File: src/rtl/stream_ato_radix_parser.sv
// Streaming ASCII-to-integer converter: one byte per beat, radix 2/8/10/16 chosen per string,
// result (value, length, overflow, stopped) presented on a held valid/ready output.
module stream_ato_radix_parser #(
    parameter  int WIDTH   = 32,
    parameter  int MAX_LEN = 64,
    localparam int LW      = $clog2(MAX_LEN + 1)
) (
    input  logic             clk,
    input  logic             rst,
    input  logic [1:0]       mode,
    input  logic             in_valid,
    output logic             in_ready,
    input  logic [7:0]       in_data,
    input  logic             in_last,
    output logic             out_valid,
    input  logic             out_ready,
    output logic [WIDTH-1:0] out_value,
    output logic [LW-1:0]    out_len,
    output logic             out_overflow,
    output logic             out_stopped,
    output logic [1:0]       dbg_state
);

    // Handshakes: a beat transfers on a rising clk edge where valid & ready are both high;
    // valid never waits on ready, and the DONE result stays stable until out_ready.

    typedef enum logic [1:0] {
        IDLE  = 2'd0,
        PARSE = 2'd1,
        SKIP  = 2'd2,
        DONE  = 2'd3
    } state_t;

    localparam logic [1:0] MODE_DEC = 2'b00;
    localparam logic [1:0] MODE_HEX = 2'b01;
    localparam logic [1:0] MODE_OCT = 2'b10;
    localparam logic [1:0] MODE_BIN = 2'b11;

    state_t state;
    state_t state_nx;

    logic [1:0]       mode_q;
    logic [WIDTH-1:0] acc;
    logic [LW-1:0]    len;
    logic             neg;
    logic             overflow;
    logic             stopped;
    logic [WIDTH-1:0] result;

    logic             take;
    logic             active;
    logic             parsing;
    logic [1:0]       cur_mode;
    logic [3:0]       dig_val;
    logic             is_digit;
    logic             is_under;
    logic             is_sign;
    logic             legal;
    logic [4:0]       radix;
    logic [WIDTH+3:0] prod;
    logic [WIDTH-1:0] acc_nx;
    logic             neg_nx;
    logic [LW-1:0]    len_inc;

    assign take     = in_valid && in_ready;
    assign active   = (state == IDLE) || (state == PARSE);
    assign parsing  = take && active;
    // The first byte of a string sees the live mode input; later bytes use the latched copy.
    assign cur_mode = (state == IDLE) ? mode : mode_q;

    // State register
    always_ff @(posedge clk) begin
        if (rst) begin
            state <= IDLE;
        end else begin
            state <= state_nx;
        end
    end

    // Next-state logic
    always_comb begin
        state_nx = state;
        case (state)
            IDLE, PARSE: begin
                if (take) begin
                    if (in_last) begin
                        state_nx = DONE;
                    end else if (!legal) begin
                        state_nx = SKIP;
                    end else begin
                        state_nx = PARSE;
                    end
                end
            end
            SKIP: begin
                if (take && in_last) begin
                    state_nx = DONE;
                end
            end
            DONE: begin
                if (out_ready) begin
                    state_nx = IDLE;
                end
            end
            default: state_nx = IDLE;
        endcase
    end

    // FSM outputs
    always_comb begin
        in_ready  = (state != DONE) && !rst;
        out_valid = (state == DONE);
        dbg_state = state;
    end

    // Character classification
    always_comb begin
        dig_val  = 4'd0;
        is_digit = 1'b0;
        if (in_data >= "0" && in_data <= "9") begin
            dig_val = in_data[3:0];
            case (cur_mode)
                MODE_DEC, MODE_HEX: is_digit = 1'b1;
                MODE_OCT:           is_digit = (in_data <= "7");
                MODE_BIN:           is_digit = (in_data <= "1");
                default:            is_digit = 1'b0;
            endcase
        end else if ((in_data >= "a" && in_data <= "f") || (in_data >= "A" && in_data <= "F")) begin
            dig_val  = in_data[3:0] + 4'd9;
            is_digit = (cur_mode == MODE_HEX);
        end
        is_under = (in_data == "_");
        is_sign  = (in_data == "-") && (state == IDLE) && (cur_mode == MODE_DEC);
        legal    = is_digit || is_under || is_sign;
    end

    always_comb begin
        case (cur_mode)
            MODE_DEC: radix = 5'd10;
            MODE_HEX: radix = 5'd16;
            MODE_OCT: radix = 5'd8;
            default:  radix = 5'd2;
        endcase
    end

    // Four guard bits hold everything that can spill out of one acc*R + d step.
    assign prod    = {4'b0000, acc} * (WIDTH + 4)'(radix) + (WIDTH + 4)'(dig_val);
    assign len_inc = (len == LW'(MAX_LEN)) ? len : len + LW'(1);

    always_comb begin
        acc_nx = acc;
        neg_nx = neg;
        if (parsing && is_digit) begin
            acc_nx = prod[WIDTH-1:0];
        end
        if (parsing && is_sign) begin
            neg_nx = 1'b1;
        end
    end

    // Datapath: accumulation, flags and the held result
    always_ff @(posedge clk) begin
        if (rst) begin
            mode_q   <= MODE_DEC;
            acc      <= '0;
            len      <= '0;
            neg      <= 1'b0;
            overflow <= 1'b0;
            stopped  <= 1'b0;
            result   <= '0;
        end else if (state == DONE) begin
            if (out_ready) begin
                acc      <= '0;
                len      <= '0;
                neg      <= 1'b0;
                overflow <= 1'b0;
                stopped  <= 1'b0;
                result   <= '0;
            end
        end else if (take) begin
            if (state == IDLE) begin
                mode_q <= mode;
            end
            if (parsing) begin
                acc <= acc_nx;
                neg <= neg_nx;
                if (is_digit) begin
                    overflow <= overflow || (prod[WIDTH+3:WIDTH] != 4'd0);
                end
                if (legal) begin
                    len <= len_inc;
                end else begin
                    stopped <= 1'b1;
                end
            end
            if (in_last) begin
                result <= neg_nx ? (~acc_nx + WIDTH'(1)) : acc_nx;
            end
        end
    end

    assign out_value    = result;
    assign out_len      = len;
    assign out_overflow = overflow;
    assign out_stopped  = stopped;

endmodule

File: config.mk
export PLATFORM = ihp-sg13g2
export DESIGN_NAME = stream_ato_radix_parser
export DESIGN_NICKNAME = d
export VERILOG_FILES = /design/src/rtl/stream_ato_radix_parser.sv
export SDC_FILE = /design/constraint.sdc
export NUM_CORES = 1
export LEC_CHECK = 0
export ABC_CLOCK_PERIOD_IN_PS = 6910
export BUFFER_PORTS_ARGS = -buffer_cell sg13g2_buf_2
export CAP_MARGIN = 20
export CELL_PAD_IN_SITES_DETAIL_PLACEMENT = 1
export CELL_PAD_IN_SITES_GLOBAL_PLACEMENT = 2
export CORE_MARGIN = 20
export CORE_UTILIZATION = 39
export DETAILED_ROUTE_END_ITERATION = 8
export GPL_TIMING_DRIVEN = 0
export PLACE_DENSITY_LB_ADDON = 0.12
export SKIP_CTS_REPAIR_TIMING = 1
export SYNTH_ARGS = -nofsm -noshare
export SYNTH_HDL_FRONTEND = slang
export SYNTH_SLANG_ARGS = --single-unit
File: constraint.sdc
create_clock -name clk -period 6.91 [get_ports clk]
set_clock_uncertainty 0.2 [all_clocks]
set_input_delay 0.691 -clock clk [delete_from_list [all_inputs] [get_ports clk]]
set_output_delay 0.691 -clock clk [all_outputs]
set_load 0.03 [all_outputs]
# Word-level counts from Yosys, hierarchy flattened
# Cells that the tools add are included.
dict set report totals {
  reg_bits 78
  input_bits 15
  output_inout_bits 45
}
dict set report op_classes {
  add_sub_neg 4
  mul 1
  order_cmp 8
  n_eq_ne 15
  muxes 41
  bitwise_logic 2
  reduce_logical 34
}
# cell count
set ops {}
lappend ops {{$mux W32} 9}
lappend ops {{$mux W7} 6}
lappend ops {{$add A36 B4 Y36} 1}
lappend ops {{$mul A32 B5 Y36} 1}
lappend ops {{$add A32 B1 Y32 const B} 1}
lappend ops {{$not A32 Y32} 1}
lappend ops {{$le A8 B6 Y1 const B} 3}
lappend ops {{$ge A8 B7 Y1 const B} 2}
lappend ops {{$le A8 B7 Y1 const B} 2}
lappend ops {{$mux W1} 15}
lappend ops {{$pmux W5 S3} 1}
lappend ops {{$mux W2} 6}
lappend ops {{$logic_and A1 B1 Y1} 11}
lappend ops {{$ne A2 B2 Y1 const B} 5}
lappend ops {{$reduce_bool A2 Y1} 5}
lappend ops {{$reduce_and A3 Y1} 3}
lappend ops {{$eq A2 B2 Y1 const B} 4}
lappend ops {{$eq A8 B6 Y1 const B} 1}
lappend ops {{$eq A8 B7 Y1 const B} 1}
lappend ops {{$ge A8 B6 Y1 const B} 1}
lappend ops {{$mux W4} 2}
lappend ops {{$reduce_and A4 Y1} 2}
lappend ops {{$add A7 B1 Y7 const B} 1}
lappend ops {{$eq A7 B7 Y1 const B} 1}
lappend ops {{13 further kinds} 20}

# Logic depth before layout (Yosys ltp)
# Gate-level depths: netlist of run 1.
dict set report depth {
  depth_word 14
  mapped_depth 26
  depth_no_buf 17
}

# Worst setup path before layout of run 1
# No wires, ideal clock.
dict set report synth_timing {
  kind {input to register}
  start {input port in_data[3]}
  end {register result[30], in the netlist out_value[30]}
  t_arrival_ps 3532
  required_ps 6582
  setup_slack_ps 3051
  stages 20
  path_cell_list {buf_4 -> nor2_2 -> nor2b_2 -> nand3_1 -> buf_2 -> a221oi_1 -> a21o_1 -> nand4_1 -> buf_4 -> and4_1 -> a221oi_1 -> nand4_1 -> nor4_2 -> nand4_1 -> nor4_2 -> nand3b_1 -> nor4_2 -> a21oi_1 -> xnor2_1 -> o21ai_1}
}
dict set report synth_between {
  elab_chain_len 13
  word_cells_on_any_way 32
  cone_classes {add/sub (3); order compare (8); eq/ne (1); mux (11); bitwise (1); reduce/logical (8)}
}
# element line_no
set synth_lines {}
lappend synth_lines {{from (decl)} 13} ;# input logic [7:0] in_data,
lappend synth_lines {{$ge A8 B7 Y1 / $le A8 B7 Y1 (equally long branches)} 128} ;# end else if ((in_data >= "a" && in_data <= "f") || (in_data >= "A" && in_data <= "F")) begin
lappend synth_lines {{$logic_and A1 B1 Y1} 128}
lappend synth_lines {{$logic_or A1 B1 Y1} 128}
lappend synth_lines {{$mux W4 / $mux W1 (equally long branches)} 128}
lappend synth_lines {{$mux W4 / $mux W1 (equally long branches)} 120} ;# if (in_data >= "0" && in_data <= "9") begin
lappend synth_lines {{$add A36 B4 Y36 / $logic_and A1 B1 Y1 (equally long branches)} {147, 153}}
lappend synth_lines {{$mux W32} 153} ;# if (parsing && is_digit) begin
lappend synth_lines {{$not A32 Y32} 197} ;# result <= neg_nx ? (~acc_nx + WIDTH'(1)) : acc_nx;
lappend synth_lines {{$add A32 B1 Y32} 197}
lappend synth_lines {{$mux W32 (*)} 197}
lappend synth_lines {{$mux W32 (*)} 196} ;# if (in_last) begin
lappend synth_lines {{$mux W32 (*)} 180} ;# end else if (take) begin
lappend synth_lines {{$mux W32 (*)} 171} ;# end else if (state == DONE) begin
lappend synth_lines {{to (signal assigned)} 197}
lappend synth_lines {{to (decl)} 48} ;# logic [WIDTH-1:0] result;
# Every way passes the cells marked *; elsewhere a longest branch is shown, timed or not. The select of a mux whose other input is x is not followed.
# A chain may end at the register's enable or synchronous reset.

# Worst setup path in the final report of run 1
dict set report layout_timing {
  start {input port mode[0]}
  end {register result[30], in the netlist out_value[30]}
}
dict set report layout_between {
  elab_chain_len 13
  word_cells_on_any_way 23
  cone_classes {add/sub (2); mul (1); eq/ne (3); mux (11); bitwise (1); reduce/logical (5)}
}
# element line_no
set layout_lines {}
lappend layout_lines {{from (decl)} 10} ;# input logic [1:0] mode,
lappend layout_lines {{$mux W2 (*)} -}
lappend layout_lines {{parallel branches: the longest is 8 deep, another holds $mul A32 B5 Y36} -}
lappend layout_lines {{$mux W32 (*)} 197}
lappend layout_lines {{$mux W32 (*)} 196}
lappend layout_lines {{$mux W32 (*)} 180}
lappend layout_lines {{$mux W32 (*)} 171}
# Every way passes the cells marked *. The select of a mux whose other input is x is not followed.

==> results of run 1 <==
[where the power goes]
part / switching (W) / internal [W] / total, W
clock network: 0.000177 / 0.000348 / 0.000526
logic: 0.000106 / 0.0000500 / 0.000156
registers: 0.00000122 / 0.000614 / 0.000615
total: 0.000284 / 0.00101 / 0.00130
[registers in the layout (all words and copies together) (netlist names)]
name,cells
mode_q,2
acc,32
out_stopped,1
dbg_state,2
out_value,32
out_overflow,1
out_len,7
neg,1
[area by class of cell]
class	count	area, um2	area share (%)
tie	78	566.1	3.036
sequential	78	3821	20.49
multi-input combinational	1032	10800	57.93
inverter	61	332.0	1.781
clock buffer	17	749.3	4.018
clock inverter	2	10.89	0.05838
buffer	149	1234	6.616
timing repair buffer	142	1132	6.071
[synthesized netlist by cell type, drive strengths merged]
cell type  count  area, um2
buf          149       1234
dfrbpq        78       3821
a21o          37      469.9
a22oi         83      900.4
a221oi        42      609.6
and3          22      279.4
tiehi          1      7.258
nor2b         29      266.7
nand2        134      972.5
nor2          89      649.6
and2          58      526.2
nand3b        10      127.0
xnor2         57      827.4
nand4         20      217.7
and4          17      246.8
nand3         62      562.5
o21ai        123       1116
nand2b        25      226.8
mux2          18      326.6
or3            6      76.20
or2           18      163.3
or4            6      87.09
nor3          36      326.6
nor4          25      337.5
a21oi         75      691.3
inv           61      332.0
xor2          31      450.0
mux4           9      342.9
[cells in the final DEF (no fill, tap or decap), drive strengths merged]
master,n
nand4,20
nand2,134
o21ai,123
a21oi,75
nor4,25
and3,22
inv,63
mux2,18
and4,17
tiehi,78
a22oi,83
buf,308
nand2b,25
xnor2,57
dfrbpq,78
xor2,31
mux4,9
nor2b,29
and2,58
or3,6
a21o,37
a221oi,42
nand3b,10
nor3,36
or2,18
nor2,89
nand3,62
or4,6
[cell families (layout without fill, tap and decap cells)]
| group | count (synthesis) | count (layout) | synth area share (%) |
|---|---|---|---|
| compound gates | 360 | 360 | 23.39 |
| xor+xnor | 88 | 88 | 7.888 |
| simple gates | 557 | 557 | 31.28 |
| other cells | 1 | 78 | 0.04482 |
| mux | 27 | 27 | 4.134 |
| flops | 78 | 78 | 23.60 |
| buf+inv | 210 | 371 | 9.669 |
[worst max path at each step]
stage / slack (ps) / depth (start not counted) / to
finish: 960 / 25 / out_value[30]
global route: 720 / 25 / out_value[30]
CTS: 1090 / 25 / out_value[30]
detailed placement: 770 / 25 / out_value[30]
global placement: 1620 / 20 / out_value[30]
floorplan: 3050 / 20 / out_value[30]
[routing by layer]
metal | wire [um] | track usage, % | vias up | share of wire, %
Metal1 | - | - | 5127 | -
Metal2 | 25800 | 27.88 | 5092 | 49
Metal3 | 24640 | 19.87 | 293 | 47
Metal4 | 2096 | 0.2669 | 18 | 4.0
Metal5 | 246 | 0.1060 | - | 0.47
[stage by stage]
stage / setup WS [ps] / std cells / util, % / cell area, um2
finish: 959.3 / 1559 / 45.74 / 18650
global placement: 1622 / 1454 / 42.34 / 17260
CTS: 1092 / 1559 / 45.74 / 18650
global route: 721.2 / 1559 / 45.74 / 18650
floorplan: 3051 / 1398 / - / 16760
detailed placement: 774.2 / 1540 / 43.87 / 17890
[critical path, stage by stage]
cell	delay, ps
buf_2	90
nor4_1	190
a21o_1	120
buf_2	120
buf_4	120
buf_1	220
buf_8	150
buf_1	180
buf_4	170
buf_1	210
buf_2	150
buf_1	250
and3_1	240
o21ai_1	180
and4_1	150
a221oi_1	150
nand4_1	360
nor4_2	460
nand4_1	450
nor4_2	330
nand3b_1	280
nor4_2	260
a21oi_1	130
xnor2_1	130
o21ai_1	100
==> results.py, run 1 <==
metrics = {
    "sta": {
        "max_freq_mhz": 168.0,
        "final-setup-viol-count": 0,
        "drv_fanout": 1,
        "grt_setup_unrepaired": "no",
        "fin_tns_setup_ps": 0,
        "worstMarginPinSlew_ps": 474.3,
        "hold_violations": 0,
        "relSlewSlack_pct": 81.08,
        "layout_min_cycle_time_ps": 5951,
        "hold_ws_ps": 83.46,
        "drv_slew": 0,
        "fin_crit_sh_pct": 86.12,
    },
    "critical_path": {
        "worstReg2RegStart": "dbg_state[1]",
        "cp_max_fo": 8,
        "end_kind": "register",
        "reg2reg_to": "out_value[30]",
        "path_class": "in -> reg",
        "cp.arrival_ps": 5920,
        "reg2reg_depth": 25,
        "rrSetupSlack_ps": 1030,
        "crit_path_start_kind": "input port",
        "setup.worst_path.start": "mode[0]",
        "cp.required_ps": 6880,
    },
    "global_routing": {
        "antenna_found_initial": 0,
        "grt_pass1_vias": 10770,
        "grt-ovfl-total": 0,
        "track_usage_pct": 11.83,
        "grt_max_degree": 17,
        "grt_pass1_wl_mm": 79.06,
    },
    "clock_network": {
        "cts.clk_slew.worst_paths_ps": 30,
        "clock_sinks": 78,
        "h-tree-depth": 4,
        "clockRootBuffer": "buf_8",
        "cts_tree": "built",
        "clock_latency_ps": 300,
        "cts.path.max_buffers": 2,
        "numCtsBuffers": 17,
    },
    "job": {
        "max_cap_violations": 0,
    },
    "run_status": {
        "status": "complete, but fails checks",
        "violations": "fanout limit",
    },
    "logic_synthesis": {
        "syn_avg_cell_area_um2": 12.26,
        "yosysSeqAreaShare_pct": 23.60,
        "synth_cell_type_count": 35,
        "synth.cell_area_um2": 16200,
        "syn_inst": 1321,
        "synth_warnings": 1,
        "ys_ff_latch": 78,
    },
    "floorplan": {
        "start_util_pct": 39.72,
        "dieArea_um2": 59430,
        "die_width_um": 243.8,
        "rows": 53,
        "core_area_um2": 40770,
        "n_tap_cell": 0,
        "io_pins": 60,
        "die_h_um": 243.8,
    },
    "cells_and_area": {
        "n_fill_cell": 3090,
        "syn2layout_area_growth_pct": 15.13,
        "diodes": 0,
        "drive_gt1_share_pct": 7.056,
        "final_nets": 1574,
    },
    "detailed_routing": {
        "via_count": 10530,
        "drc": 0,
        "wire_per_inst_um": 33.86,
        "drt-total-wl_mm": 52.78,
        "avgViaCountPerCell": 6.754,
        "ant_nets": 0,
        "drtIter0Drc": 651,
        "drt_pass1_iterations": 5,
    },
    "placement": {
        "io_buffer_count": 56,
        "dpl.hpwl_mm": 43.19,
        "gp_congestion": 0.5200,
    },
    "power": {
        "peakVddDrop_uv": 3919,
        "cellPowerDensity_nw_per_um2": 69.57,
        "p_leak_nw": 1310,
        "power_w": 0.001297,
    },
    "min_path": {
        "hold_end": "out_stopped",
        "hold_class": "reg -> reg",
        "holdPathStages": 2,
        "hold_start": "out_stopped",
    },
}
Power figures use the tool's default switching activity.
==> run 2: changes to the inputs <==
--- a/config.mk
+++ b/config.mk
@@ -10,6 +10,7 @@
 export CAP_MARGIN = 20
 export CELL_PAD_IN_SITES_DETAIL_PLACEMENT = 1
 export CELL_PAD_IN_SITES_GLOBAL_PLACEMENT = 2
+export CORE_ASPECT_RATIO = 0.7
 export CORE_MARGIN = 20
 export CORE_UTILIZATION = 39
 export DETAILED_ROUTE_END_ITERATION = 8
==> run 2 against run 1 <==
Effect of this change: the run still ends with fanout limit unresolved; global-route usage is essentially flat; utilization grew 0.34 points; combinational power is essentially flat; first-iteration DRC count shrank 24%; setup slack gained 190 ps; non-clock buffer count is the same; maximum frequency grew 3.4%; via count shrank 2.2%; hold slack is essentially flat; critical path type unchanged; sequential power is essentially flat; flip-flop and latch count is the same; critical path depth grew 1.
==> results.py, run 2 (same netlist as run 1, synthesis figures left out) <==
metrics = {
    "critical_path": {
        "path_class": "in -> reg",
        "cp_common_cell": "buf_1",
        "cp.arrival_ps": 5730,
        "slowest_delay_ps": 430,
        "worstReg2RegStart": "dbg_state[1]",
        "crit_path_top_delay_cell": "a221oi_1",
        "crit_path_start_kind": "input port",
        "reg2reg_to": "out_value[31]",
        "reg2reg_depth": 26,
        "cp_max_fo": 8,
        "end_kind": "register",
        "cp.required_ps": 6880,
        "rrSetupSlack_ps": 1190,
    },
    "floorplan": {
        "die_h_um": 210.5,
        "io_pins": 60,
        "core_area_um2": 40480,
        "dieArea_um2": 59690,
        "die_width_um": 283.6,
        "n_tap_cell": 0,
        "start_util_pct": 40.02,
        "rows": 44,
    },
    "detailed_routing": {
        "drt_pass1_iterations": 5,
        "wl_metal3_mm": 29.08,
        "dr_wl_metal4_mm": 1.711,
        "wl_metal2_mm": 22.92,
        "drtIter0Drc": 496,
        "drc": 0,
        "drt-total-wl_mm": 53.91,
        "via_count": 10300,
        "ant_nets": 0,
        "avgViaCountPerCell": 6.606,
        "wire_per_inst_um": 34.58,
    },
    "placement": {
        "io_buffer_count": 56,
        "gp_congestion": 0.5333,
        "place_area_um2": 17890,
        "dpl.hpwl_mm": 45.00,
    },
    "clock_network": {
        "cts_tree": "built",
        "numCtsBuffers": 17,
        "cts.clk_slew.worst_paths_ps": 30,
        "clock_latency_ps": 300,
        "clockRootBuffer": "buf_8",
        "cts.path.max_buffers": 2,
        "h-tree-depth": 4,
        "clock_sinks": 78,
    },
    "cells_and_area": {
        "final_cell_mix": "208 x buf_1, 134 x nand2_1, 123 x o21ai_1",
        "final_common_cell": "buf_1",
        "multi_input_area_um2": 10800,
        "final_nets": 1574,
        "n_fill_cell": 3096,
        "drive_gt1_share_pct": 7.056,
        "diodes": 0,
        "regArea_um2": 3821,
        "syn2layout_area_growth_pct": 15.13,
        "postLayoutCellArea_um2": 18650,
    },
    "global_routing": {
        "track_usage_pct": 11.82,
        "grt_pass1_wl_mm": 80.31,
        "grt-ovfl-total": 0,
        "grt_pass1_vias": 11080,
        "grt_max_degree": 17,
        "antenna_found_initial": 0,
    },
    "min_path": {
        "hold_class": "reg -> reg",
        "hold_end": "out_value[29]",
        "holdPathStages": 2,
        "hold_start": "out_value[29]",
    },
    "run_status": {
        "violations": "fanout limit",
        "status": "complete, but fails checks",
    },
    "sta": {
        "fin_crit_sh_pct": 83.31,
        "layout_min_cycle_time_ps": 5757,
        "hold_violations": 0,
        "relSlewSlack_pct": 74.02,
        "worstMarginPinSlew_ps": 651.4,
        "final-setup-viol-count": 0,
        "drv_slew": 0,
        "fin_tns_setup_ps": 0,
        "drv_fanout": 1,
        "grt_setup_unrepaired": "no",
        "max_freq_mhz": 173.7,
    },
    "power": {
        "cellPowerDensity_nw_per_um2": 68.81,
        "clkPwrFrac_pct": 39.7,
        "p_seq_share_pct": 48.0,
        "switching_power_w": 0.0002700,
        "combPwrFrac_pct": 12.4,
        "p_leak_nw": 1286,
        "p_int_w": 0.001012,
        "peakVddDrop_uv": 1953,
        "swShare_pct": 21.04,
    },
    "job": {
        "max_cap_violations": 0,
    },
}
run 2: worst max-delay path, delay by kind of cell:
kind | cells | cell delay (ps)
xor gates and xnor gates | 1 | 120
AOI/OAI and AO/OA | 6 | 1140
and+or+nand+nor | 9 | 2060
buffers and inverters | 10 | 1680
run 2: through the flow:
stage / hold slack, ps / worst slack [ps] / cells / power, W / utilization, %
floorplan: 153.3 / 3051 / 1398 / 0.0007110 / -
global placement: 73.95 / 1870 / 1454 / 0.0007571 / 42.65
detailed placement: 75.79 / 993.9 / 1540 / 0.0007749 / 44.19
CTS: 84.78 / 1301 / 1559 / 0.001284 / 46.07
global route: 107.4 / 928.2 / 1559 / 0.001317 / 46.07
finish: 83.89 / 1153 / 1559 / 0.001283 / 46.07
run 2: layout make-up:
type | count | area share (%)
multi-input cells | 1032 | 57.93
tie cells | 78 | 3.036
clock buffers | 17 | 4.018
repair buffers | 142 | 6.071
plain buffers | 149 | 6.616
clock inverters | 2 | 0.05838
inverters | 61 | 1.781
flip-flops and latches | 78 | 20.49
run 2: layer usage:
layer   part of all wire, %  GRT usage [%]  vias up
Metal1                    -              -     5120
Metal2                   43          23.47     4937
Metal3                   54          23.13      228
Metal4                  3.2         0.4189       14
Metal5                 0.39         0.1551        -
run 2: worst max path at each step:
stage               start             to  slack [ps]  depth (start not counted)
5_1_grt           mode[0]  out_value[31]         930                         26
3_3_place_gp      mode[0]  out_value[31]        1870                         22
4_1_cts           mode[0]  out_value[31]        1300                         26
3_5_place_dp      mode[0]  out_value[31]         990                         26
6_report          mode[0]  out_value[31]        1150                         26
2_1_floorplan  in_data[3]  out_value[30]        3050                         20
run 2: power by group through the flow:
stage / Clock (W) / Combinational [W] / Sequential (W)
6_report: 0.000509 / 0.000159 / 0.000616
3_3_place_gp: 0 / 0.000136 / 0.000621
5_1_grt: 0.000531 / 0.000170 / 0.000615
4_1_cts: 0.000514 / 0.000155 / 0.000616
3_5_place_dp: 0 / 0.000154 / 0.000621
2_1_floorplan: 0 / 0.0000888 / 0.000622
==> run 3: changes to the inputs <==
--- a/config.mk
+++ b/config.mk
@@ -5,14 +5,14 @@
 export SDC_FILE = /design/constraint.sdc
 export NUM_CORES = 1
 export LEC_CHECK = 0
-export ABC_CLOCK_PERIOD_IN_PS = 6910
+export ABC_CLOCK_PERIOD_IN_PS = 4770
 export BUFFER_PORTS_ARGS = -buffer_cell sg13g2_buf_2
 export CAP_MARGIN = 20
 export CELL_PAD_IN_SITES_DETAIL_PLACEMENT = 1
 export CELL_PAD_IN_SITES_GLOBAL_PLACEMENT = 2
 export CORE_ASPECT_RATIO = 0.7
 export CORE_MARGIN = 20
-export CORE_UTILIZATION = 39
+export CORE_UTILIZATION = 36
 export DETAILED_ROUTE_END_ITERATION = 8
 export GPL_TIMING_DRIVEN = 0
 export PLACE_DENSITY_LB_ADDON = 0.12
==> constraint.sdc (replaced) <==
create_clock -name clk -period 4.77 [get_ports clk]
set_clock_uncertainty 0.2 [all_clocks]
set_input_delay 0.477 -clock clk [delete_from_list [all_inputs] [get_ports clk]]
set_output_delay 0.477 -clock clk [all_outputs]
set_load 0.03 [all_outputs]
==> run 3 against run 2 <==
Effect of this change: the flow still finishes with violations (fanout limit); power grew 46%; combinational power up 50%; die area up 6.9%; clock power increased by 46%; utilization decreased by 2.7 points; count of clock-buffer cells in the layout stayed put; hold slack about the same; largest cell class unchanged.
==> results.py, run 3 (same netlist as run 1, synthesis figures left out) <==
metrics = {
    "sta": {
        "hold_violations": 0,
        "fin_tns_setup_ps": 0,
        "setup_ws_ps": 207.5,
        "hold_ws_ps": 84.07,
        "drv_slew": 0,
        "fin_crit_sh_pct": 95.65,
        "layout_min_cycle_time_ps": 4562,
        "worstMarginPinSlew_ps": 401.9,
        "max_freq_mhz": 219.2,
        "relSlewSlack_pct": 83.97,
        "final-setup-viol-count": 0,
        "drv_fanout": 1,
    },
    "clock_network": {
        "numCtsBuffers": 17,
        "cts_tree": "built",
        "cts.clk_slew.worst_paths_ps": 30,
        "clock_latency_ps": 300,
        "clockRootBuffer": "buf_8",
        "cts.path.max_buffers": 2,
        "clock_sinks": 78,
        "h-tree-depth": 4,
    },
    "global_routing": {
        "track_usage_pct": 11.12,
        "grt_pass1_wl_mm": 80.68,
        "top_usage_layer": "Metal2",
        "metal3_usage_pct": 21.97,
        "grt_max_degree": 17,
        "grt_util_metal2_pct": 22.20,
        "grt_pass1_vias": 11050,
        "grt-ovfl-total": 0,
        "grtUsagemetal4_pct": 0.1271,
        "antenna_found_initial": 0,
    },
    "cells_and_area": {
        "drive_gt1_share_pct": 9.598,
        "final_common_cell": "buf_1",
        "final_nets": 1609,
        "syn2layout_area_growth_pct": 17.72,
        "diodes": 0,
        "final_cell_mix": "209 x buf_1, 132 x nand2_1, 123 x o21ai_1",
        "postLayoutCellArea_um2": 19070,
    },
    "min_path": {
        "hold_class": "reg -> reg",
        "holdPathStages": 2,
    },
    "detailed_routing": {
        "avgViaCountPerCell": 6.542,
        "via_count": 10430,
        "drc": 0,
        "drtIter0Drc": 456,
        "wire_per_inst_um": 34.43,
        "ant_nets": 0,
        "drt-total-wl_mm": 54.88,
        "drt_pass1_iterations": 4,
    },
    "placement": {
        "place_ws_ps": -913.2,
        "dpl.hpwl_mm": 45.29,
        "gp_congestion": 0.5295,
        "place_area_um2": 17890,
        "io_buffer_count": 56,
    },
    "critical_path": {
        "end_kind": "register",
        "slowest_delay_ps": 260,
        "cp_max_fo": 8,
        "crit_path_start_kind": "input port",
        "cp.arrival_ps": 4530,
        "cp_common_cell": "buf_2",
        "path_class": "in -> reg",
        "cp.required_ps": 4740,
        "crit_path_top_delay_cell": "and4_2",
        "reg2reg_depth": 28,
    },
    "power": {
        "p_seq_share_pct": 47.6,
        "combPwrFrac_pct": 12.7,
        "clkPwrFrac_pct": 39.7,
        "p_leak_nw": 1489,
        "switching_power_w": 0.0003989,
        "swShare_pct": 21.30,
        "peakVddDrop_uv": 8646,
        "p_int_w": 0.001472,
        "cellPowerDensity_nw_per_um2": 98.21,
    },
    "job": {
        "max_cap_violations": 0,
    },
    "run_status": {
        "violations": "fanout limit",
        "status": "complete, but fails checks",
    },
    "floorplan": {
        "io_pins": 60,
        "rows": 46,
        "start_util_pct": 36.82,
        "die_h_um": 217.5,
        "n_tap_cell": 0,
        "dieArea_um2": 63830,
        "die_width_um": 293.5,
        "core_area_um2": 43980,
    },
}
==> run 3: area by class of cell <==
type / instances / area, um2
fill: 3332 / 24920
multi-input combinational: 1032 / 10850
sequential: 78 / 3821
timing repair buffer: 178 / 1497
buffer: 148 / 1239
clock buffer: 17 / 749.3
tie: 78 / 566.1
inverter: 61 / 332.0
clock inverter: 2 / 10.89
==> run 3: routing by layer <==
layer   routed length [um]  share of wire [%]
Metal2               24160                 44
Metal4                1095                2.0
Metal5                  93               0.17
Metal3               29530                 54
==> run 3: worst paths after layout <==
kind                                     from            end  slack, ps
worst max register to register   dbg_state[0]  out_value[29]        210
worst min-delay path            out_value[23]  out_value[23]         80
worst max-delay path                  mode[1]  out_value[29]        210
worst min register to register  out_value[23]  out_value[23]         80
==> run 3: metrics by stage <==
stage	total power, W	std cells	utilization, %
after floorplan	0.001030	1398	-
final	0.001873	1594	43.35
after global placement	0.001100	1454	39.25
after global routing	0.001926	1594	43.35
after detailed placement	0.001124	1540	40.67
after CTS	0.001866	1559	42.40
==> run 3: power groups by stage <==
stage | clock network (W) | logic (W) | registers (W)
after floorplan | 0 | 0.000129 | 0.000901
after global routing | 0.000780 | 0.000255 | 0.000891
after detailed placement | 0 | 0.000224 | 0.000900
after CTS | 0.000750 | 0.000225 | 0.000892
after global placement | 0 | 0.000201 | 0.000900
final | 0.000743 | 0.000238 | 0.000892
==> run 3: worst max-delay path, delay by kind of cell <==
| family | cells | cell delay (ps) |
|---|---|---|
| AND/OR/NAND/NOR | 9 | 1340 |
| AO/OA/AOI/OAI | 3 | 320 |
| XOR/XNOR | 1 | 110 |
| buffers and inverters | 14 | 2080 |
| multiplexers | 1 | 180 |
